## src/rtl/input_shift_register.sv

```systemverilog
// Input shift register for one PIO state machine: accumulates sampled input bits and pushes words to the RX FIFO.
// Optional sticky drop flag enabled by defining ISR_OVERFLOW_FLAG_EN.
module input_shift_register #(
  parameter int WIDTH = 32,
  localparam int CW = $clog2(WIDTH) + 1
) (
  input  logic             clk,
  input  logic             rst,
  input  logic [WIDTH-1:0] data_in,
  input  logic             shift_en,
  input  logic [CW-1:0]    shift_count,
  input  logic             shiftdir,
  input  logic             push_req,
  input  logic             push_block,
  input  logic             isr_clear,
  input  logic             autopush_en,
  input  logic [CW-1:0]    push_threshold,
  input  logic             fifo_full,
  output logic             fifo_push_en,
  output logic [WIDTH-1:0] fifo_data,
  output logic [WIDTH-1:0] isr,
  output logic [CW-1:0]    isr_count,
  output logic             stall,
  output logic             overflow,
  input  logic             overflow_clr,
  output logic [1:0]       dbg_state
);

  // FIFO handshake: a word is transferred in any cycle where fifo_push_en=1;
  // fifo_push_en is only raised while fifo_full=0, so the FIFO always accepts it.

  typedef enum logic [1:0] {
    RUN       = 2'd0,
    PUSH_WAIT = 2'd1,
    AUTO_WAIT = 2'd2
  } state_t;

  localparam logic [CW-1:0] WIDTH_C = CW'(WIDTH);

  state_t           state_q, state_d;
  logic [CW-1:0]    n, thr, rshift_amt, cnt_sat, cnt_d;
  logic [CW:0]      cnt_sum;
  logic [WIDTH-1:0] mask, din_m, shift_res, isr_d, push_data;
  logic             auto_hit, push_en, ovf_set;

  // Shift datapath; a zero (or out-of-range) count means a full-width shift.
  always_comb begin
    n          = (shift_count == '0 || shift_count > WIDTH_C) ? WIDTH_C : shift_count;
    thr        = (push_threshold == '0 || push_threshold > WIDTH_C) ? WIDTH_C : push_threshold;
    mask       = ~({WIDTH{1'b1}} << n);
    din_m      = data_in & mask;
    rshift_amt = WIDTH_C - n;
    if (shiftdir) shift_res = (isr >> n) | (din_m << rshift_amt);
    else          shift_res = (isr << n) | din_m;
    cnt_sum    = {1'b0, isr_count} + {1'b0, n};
    cnt_sat    = (cnt_sum > {1'b0, WIDTH_C}) ? WIDTH_C : cnt_sum[CW-1:0];
    auto_hit   = autopush_en && (cnt_sat >= thr);
  end

  always_ff @(posedge clk or negedge rst) begin
    if (!rst) state_q <= RUN;
    else      state_q <= state_d;
  end

  always_comb begin
    state_d = state_q;
    case (state_q)
      RUN: begin
        if (!isr_clear && push_req && fifo_full && push_block)
          state_d = PUSH_WAIT;
        else if (!isr_clear && !push_req && shift_en && auto_hit && fifo_full)
          state_d = AUTO_WAIT;
      end
      PUSH_WAIT, AUTO_WAIT: begin
        if (!fifo_full) state_d = RUN;
      end
      default: state_d = RUN;
    endcase
  end

  always_comb begin
    push_en   = 1'b0;
    push_data = '0;
    isr_d     = isr;
    cnt_d     = isr_count;
    ovf_set   = 1'b0;
    case (state_q)
      RUN: begin
        if (isr_clear) begin
          isr_d = '0;
          cnt_d = '0;
        end else if (push_req) begin
          if (!fifo_full) begin
            push_en   = 1'b1;
            push_data = isr;
            isr_d     = '0;
            cnt_d     = '0;
          end else if (!push_block) begin
            isr_d   = '0;
            cnt_d   = '0;
            ovf_set = 1'b1;
          end
        end else if (shift_en) begin
          if (auto_hit && !fifo_full) begin
            push_en   = 1'b1;
            push_data = shift_res;
            isr_d     = '0;
            cnt_d     = '0;
          end else begin
            isr_d = shift_res;
            cnt_d = cnt_sat;
          end
        end
      end
      default: begin
        if (!fifo_full) begin
          push_en   = 1'b1;
          push_data = isr;
          isr_d     = '0;
          cnt_d     = '0;
        end
      end
    endcase
  end

  always_ff @(posedge clk or negedge rst) begin
    if (!rst) begin
      isr       <= '0;
      isr_count <= '0;
    end else begin
      isr       <= isr_d;
      isr_count <= cnt_d;
    end
  end

  // Strobe and data are forced low while reset is held, independent of inputs.
  assign fifo_push_en = push_en & rst;
  assign fifo_data    = rst ? push_data : '0;
  assign stall        = (state_q != RUN);
  assign dbg_state    = state_q;

`ifdef ISR_OVERFLOW_FLAG_EN
  always_ff @(posedge clk or negedge rst) begin
    if (!rst)              overflow <= 1'b0;
    else if (ovf_set)      overflow <= 1'b1;
    else if (overflow_clr) overflow <= 1'b0;
  end
`else
  logic unused_ovf;
  assign unused_ovf = ovf_set ^ overflow_clr;
  assign overflow   = 1'b0;
`endif

endmodule

```

## config.mk

```make
export PLATFORM = ihp-sg13g2
export DESIGN_NAME = input_shift_register
export DESIGN_NICKNAME = d
export VERILOG_FILES = /design/src/rtl/input_shift_register.sv
export SDC_FILE = /design/constraint.sdc
export NUM_CORES = 1
export LEC_CHECK = 0
export BUFFER_PORTS_ARGS = -buffer_cell sg13g2_buf_2
export CELL_PAD_IN_SITES_DETAIL_PLACEMENT = 1
export CELL_PAD_IN_SITES_GLOBAL_PLACEMENT = 1
export CORE_ASPECT_RATIO = 1.25
export CORE_UTILIZATION = 42
export DETAILED_ROUTE_END_ITERATION = 12
export PLACE_DENSITY_LB_ADDON = 0.12
export REMOVE_ABC_BUFFERS = 1
export SYNTH_ARGS = -nofsm -noshare
export SYNTH_HDL_FRONTEND = slang
export SYNTH_SLANG_ARGS = --single-unit
```

## constraint.sdc

```tcl
create_clock -name clk -period 2.2 [get_ports clk]
set_input_delay 0.11 -clock clk [delete_from_list [all_inputs] [get_ports clk]]
set_output_delay 0.11 -clock clk [all_outputs]
set_load 0.005 [all_outputs]
```

==> Word-level counts from Yosys, hierarchy flattened <==
Index checks and enable logic that the tools add are counted.
{ "op_classes": {"bitwise_logic": 5, "eq_ne": 7, "muxes": 37, "magnitude_cmp": 4, "addsub": 2, "n_shift": 4, "n_reduce_logical": 21} }
{ "op_table": {"columns": ["cell", "count"], "rows": [
  ["two-way mux 32 bit", 16],
  ["two-way mux 6 bit", 11],
  ["OR 32 bit", 2],
  ["left shift 32 x 6 -> 32 bit", 2],
  ["AND 32 bit", 1],
  ["inverter 32 bit", 1],
  ["left shift 32 x 6 -> 32 bit, first input constant", 1],
  ["right shift 32 x 6 -> 32 bit", 1],
  ["> comparator 6 bit, second input constant", 2],
  ["zero test 6 bit", 2],
  ["logical AND 1 bit", 9],
  ["inequality test 4 bit, second input constant", 2],
  ["adder 6 x 6 -> 7 bit", 1],
  ["> comparator 7 x 6 -> 1 bit, second input constant", 1],
  ["greater-or-equal comparator 6 bit", 1],
  ["two-way mux 1 bit", 6],
  ["two-way mux 2 bit", 3],
  ["subtractor 6 bit, first input constant", 1],
  ["one-hot mux 2 bit (2 select lines)", 1],
  ["zero test 1 bit", 3],
  ["inequality test 3 bit, second input constant", 1],
  ["AND reduction 3 bit", 1],
  ["equality test 2 x 1 -> 1 bit, second input constant", 1],
  ["equality test 2 bit, second input constant", 1],
  ["8 further kinds", 9]
]} }
{ "word_totals": {"wordCells": 83, "in_bits": 54, "regBits": 40, "output_inout_bits": 75} }

==> Depth between registers and ports, before layout <==
{ "logic_depth": {"word_depth": 15, "mapped_depth": 17, "ltp_nobuf": 11} }

==> Worst setup path after synthesis <==
No wires, ideal clock.
{ "synth_path": {"path_type": "register to output", "startpoint": "reg isr_count[0]", "endpoint": "out fifo_data[10]", "stages_incl_launch_ff": 16, "path_buffers": 4, "path_slack_ns": 0.037, "t_required_ns": 2.090, "arrival_ns": 2.053, "path_cell_list": "dfrbpq_1 -> buf_8 -> a22oi_1 -> buf_4 -> a221oi_1 -> mux2_1 -> or4_2 -> xnor2_1 -> a21oi_2 -> or4_1 -> o21ai_1 -> nand2_2 -> or3_1 -> buf_8 -> buf_16 -> o21ai_1"} }
{ "synth_between": {"elab_chain_cells": 12} }
{ "synth_lines": {"columns": ["element", "line", "source"], "rows": [
  ["start, declared", "22", "output logic [CW-1:0] isr_count,"],
  ["start signal, assigned", "132", "isr_count <= cnt_d;"],
  ["adder 6 x 6 -> 7 bit (*)", "55", "cnt_sum = {1'b0, isr_count} + {1'b0, n};"],
  ["> comparator 7 x 6 -> 1 bit", "56", "cnt_sat = (cnt_sum > {1'b0, WIDTH_C}) ? WIDTH_C : cnt_sum[CW-1:0];"],
  ["two-way mux 6 bit (*)", "56", null],
  ["greater-or-equal comparator 6 bit (*)", "57", "auto_hit = autopush_en && (cnt_sat >= thr);"],
  ["logical AND 1 bit (*)", "57", null],
  ["logical AND 1 bit (*)", "104", "if (auto_hit && !fifo_full) begin"],
  ["two-way mux 32 bit (*)", "104", null],
  ["two-way mux 32 bit (*)", "103", "end else if (shift_en) begin"],
  ["two-way mux 32 bit (*)", "92", "end else if (push_req) begin"],
  ["two-way mux 32 bit (*)", "89", "if (isr_clear) begin"],
  ["two-way mux 32 bit (*)", "87", "case (state_q)"],
  ["two-way mux 32 bit (*)", "138", "assign fifo_data = rst ? push_data : '0;"],
  ["end, declared", "20", "output logic [WIDTH-1:0] fifo_data,"]
]} }
Mark *: on every way between the ends. The rest lies on a longest branch, timed or not.

==> Worst setup path after layout <==
{ "layout_path": {"startpoint": "in shift_count[1]", "endpoint": "out fifo_data[18]"} }
{ "layout_between": {"elab_chain_cells": 15, "elab_cells_between_ends": 26, "cone_classes": "add/sub (2); order compare (3); shift (4); mux (9); bitwise (4); reduce/logical (4)"} }
{ "layout_lines": {"columns": ["element", "line", "source"], "rows": [
  ["start, declared", "11", "input logic [CW-1:0] shift_count,"],
  ["> comparator 6 bit or zero test 6 bit (tied branches)", "48", "n = (shift_count == '0 || shift_count > WIDTH_C) ? WIDTH_C : shift_count;"],
  ["logical OR 1 bit", "48", null],
  ["two-way mux 6 bit (*)", "48", null],
  ["adder 6 x 6 -> 7 bit or left shift 32 x 6 -> 32 bit (tied branches)", "55, 50", null],
  ["> comparator 7 x 6 -> 1 bit or inverter 32 bit (tied branches)", "56, 50", null],
  ["two-way mux 6 bit or AND 32 bit (tied branches)", "56, 51", null],
  ["greater-or-equal comparator 6 bit or left shift 32 x 6 -> 32 bit (tied branches)", "57, 53", null],
  ["logical AND 1 bit or OR 32 bit (tied branches)", "57, 53", null],
  ["logical AND 1 bit or two-way mux 32 bit (tied branches)", "104, 53", null],
  ["two-way mux 32 bit (*)", "104", null],
  ["two-way mux 32 bit (*)", "103", null],
  ["two-way mux 32 bit (*)", "92", null],
  ["two-way mux 32 bit (*)", "89", null],
  ["two-way mux 32 bit (*)", "87", null],
  ["two-way mux 32 bit (*)", "138", null]
]} }
Marks and branches as above.

==> results.py <==
metrics = {
    "outcome": {
        "status": "finished, violations left",
        "violations": "setup timing",
    },
    "yosys": {
        "synth_top_cell_area_share_pct": 20.63,
        "synth-seq-cells": 40,
        "ys_types": 38,
        "synth.cell_area_um2": 14950,
        "postSynthAreaPerCell_um2": 11.59,
        "yosysTopAreaCell": "mux2_1",
        "synth_cells": 1290,
        "synth.area.top_cells": "mux2_1 (21%), dfrbpq_1 (13%), o21ai_1 (13%)",
        "synth-seq-area-share_pct": 13.10,
        "ys_warn_count": 1,
    },
    "critical_path": {
        "end_kind": "primary output",
        "arrival_ps": 2280,
        "cp-start-kind": "primary input",
        "worst-path-max-fanout": 7,
        "timing.reg2reg.setup_slack_ps": -20,
        "critical_path_class": "primary input to primary output",
        "required_ps": 2090,
    },
    "timing": {
        "worst_pin_slew_ps": 578.4,
        "maxSlewViolCount": 0,
        "max-slew-margin-rel_pct": 76.93,
        "hold_viol_final": 0,
        "setup_viol": 38,
        "post-route-min-period_ps": 2392,
        "skew_ps": 8.553,
        "fin_crit_sh_pct": 108.7,
        "drv_fanout": 0,
        "rsz0062_at_grt": "true",
        "setup_ws_ps": -192.0,
        "fmax_mhz": 418.1,
    },
    "grt": {
        "grt.overflow.total": 0,
        "grt.total_usage_pct": 15.48,
        "grt_max_degree": 9,
        "first_global_vias": 11600,
        "antenna_found_initial": 0,
        "grt_pass1_wl_mm": 87.34,
    },
    "clock_tree": {
        "path_clk_slew_ps": 30,
        "cts_buffers": 9,
        "cts_tree": "done",
        "htreeDepth": 3,
        "ctsRootBufferMaster": "buf_8",
        "ctsLongestPathBuffers": 2,
        "cts_sinks": 40,
        "clk_latency_ps": 180,
    },
    "routing": {
        "wl_mm": 59.88,
        "drt-initial-drc-count": 1248,
        "route.detailed.drc": 0,
        "wl_metal3_mm": 24.87,
        "drtAntennaViolNets": 0,
        "wl_per_cell_um": 33.68,
        "route.metal4.wl_mm": 6.611,
        "via_per_inst": 6.753,
        "first_pass_iters": 5,
        "wl_metal2_mm": 28.28,
        "vias": 12010,
    },
    "placement": {
        "place_inst": 1755,
        "dp_hpwl_mm": 50.90,
        "io_buffers": 126,
        "place_congestion": 0.6442,
        "dpl_cell_area_um2": 18870,
    },
    "layout": {
        "drive_gt1_share_pct": 15.47,
        "n_antenna_cell": 0,
        "final_nets": 1834,
        "syn_to_final_growth_pct": 29.25,
        "fin_cells": 1778,
        "fin_area_um2": 19330,
    },
    "power_and_ir_drop": {
        "p_per_area_nw_per_um2": 162.9,
        "p_leak_nw": 869.7,
        "ir_drop_v": 0.007876,
    },
    "worst_hold_path": {
        "hold_class": "primary input to flop",
    },
    "floorplanning": {
        "die_w_um": 203.8,
        "start_util_pct": 42.69,
        "core_area_um2": 35030,
        "io_pins": 129,
        "dieArea_um2": 50120,
        "rows": 55,
        "dieHeight_um": 246.0,
        "nWellTaps": 0,
    },
    "flow_run": {
        "drv_cap": 0,
    },
}
## power breakdown
part / total (W) / internal (W) / switching [W]
clock network: 0.000520 / 0.000300 / 0.000219
registers: 0.00106 / 0.00103 / 0.0000314
logic: 0.00157 / 0.000679 / 0.000893
total: 0.00315 / 0.00200 / 0.00114
## area by class of cell
type	instances	area (um2)
timing repair buffer	614	5378
sequential	40	1961
tie	1	7.258
clock buffer	9	212.3
inverter	40	223.2
multi-input combinational	1074	11550
fill	2874	15700
## worst max-delay path, cell delays in order
cell,delay (ps)
buf_2,100
buf_2,110
nor4_1,40
buf_2,90
mux2_1,110
o21ai_1,320
buf_1,150
mux2_1,120
and2_1,110
a21oi_1,60
a221oi_1,250
a21oi_2,130
o21ai_1,250
buf_4,180
o21ai_1,70
buf_2,90
## repair_timing
action / 4_1_cts / 5_1_grt
endpoints found under the setup margin: 47 / 69
resized for setup: 18 / 7
hold buffers: 0 / 0
setup buffers: 6 / 10
pin swaps: 18 / 23
hold endpoints to repair: 0 / 0
cloned: 0 / 0
## worst paths after layout
path / from / end / depth (start not counted)
min in group asynchronous: rst / isr[24] / 1
worst max-delay path: shift_count[1] / fifo_data[18] / 16
worst min register to register: dbg_state[1] / dbg_state[0] / 1
worst max register to register: isr_count[1] / isr[0] / 16
max in group asynchronous: rst / isr_count[5] / 4
worst min-delay path: push_block / dbg_state[0] / 5
## cell usage in the layout, fill, tap and decap left out, types with 4 or more instances in the layout
cell type	n
nor3_2	4
nand2_1	179
or2_1	22
buf_1	371
inv_1	37
buf_4	27
buf_2	196
nand2b_1	23
mux2_1	169
nor4_1	9
nor3_1	12
nor2b_1	7
a22oi_1	38
a21oi_1	94
mux4_1	10
and2_1	26
and3_1	4
xnor2_1	7
buf_8	27
nor2_1	135
a21oi_2	5
nand4_1	5
a21o_1	16
dfrbpq_1	39
or4_1	4
a221oi_1	36
o21ai_1	215
nand3_1	39
## flip-flops by register name, summed over array words and instances (netlist names)
name	cells
isr	32
dbg_state	2
isr_count	6
## logic make-up after synthesis
| logic type | after synthesis | share of synthesized area, % |
|---|---|---|
| other | 1 | 0.04854 |
| and+or+nand+nor | 481 | 26.09 |
| muxes | 180 | 23.18 |
| xor gates and xnor gates | 9 | 0.8737 |
| buffers and inverters | 175 | 10.01 |
| AOI/OAI and AO/OA | 404 | 26.70 |
| DFF | 40 | 13.10 |
## synth_stat cells
library cell and n:
nor2b_1 9, a21o_1 16, buf_2 20, or3_1 2
xnor2_1 7, a221oi_1 36, inv_2 2, nor2b_2 1
buf_16 3, a22oi_1 38, nor2_1 135, a21oi_1 98
buf_4 11, or4_1 4, nand4_1 5, buf_1 97
nand3b_1 1, nand2_1 181, xor2_1 2, o21ai_1 215
and2_1 26, nor3_2 3, inv_1 38, mux2_1 170
nor2_2 1, buf_8 4, dfrbpq_1 40, or2_1 22
a21oi_2 1, nand2b_1 23, and3_1 4, nand3_1 39
mux4_1 10, or4_2 1, nor4_1 10, tielo 1
nor3_1 13, nand2_2 1
## through the flow
stage                     setup TNS (ps)  power [W]  setup slack [ps]  util, %  hold WS, ps
after floorplan                   -62260   0.001846            -991.4        -        207.0
after global placement             -2592   0.002543            -174.3    53.86        291.3
after detailed placement           -5042   0.002580            -234.1    53.86        300.8
after CTS                          -4008   0.003114            -168.5    54.88        156.1
after global routing              -14770   0.003301            -367.9    55.18        179.4
final                              -4609   0.003148            -192.0    55.18        190.3
## metal layers
| layer | share of wire (%) | global-route usage (%) | vias up |
|---|---|---|---|
| Metal5 | 0.20 | 0 | - |
| Metal4 | 11 | 1.537 | 15 |
| Metal3 | 42 | 22.40 | 704 |
| Metal2 | 47 | 40.03 | 5713 |
| Metal1 | - | - | 5575 |
(Power assumes the default switching activity.)
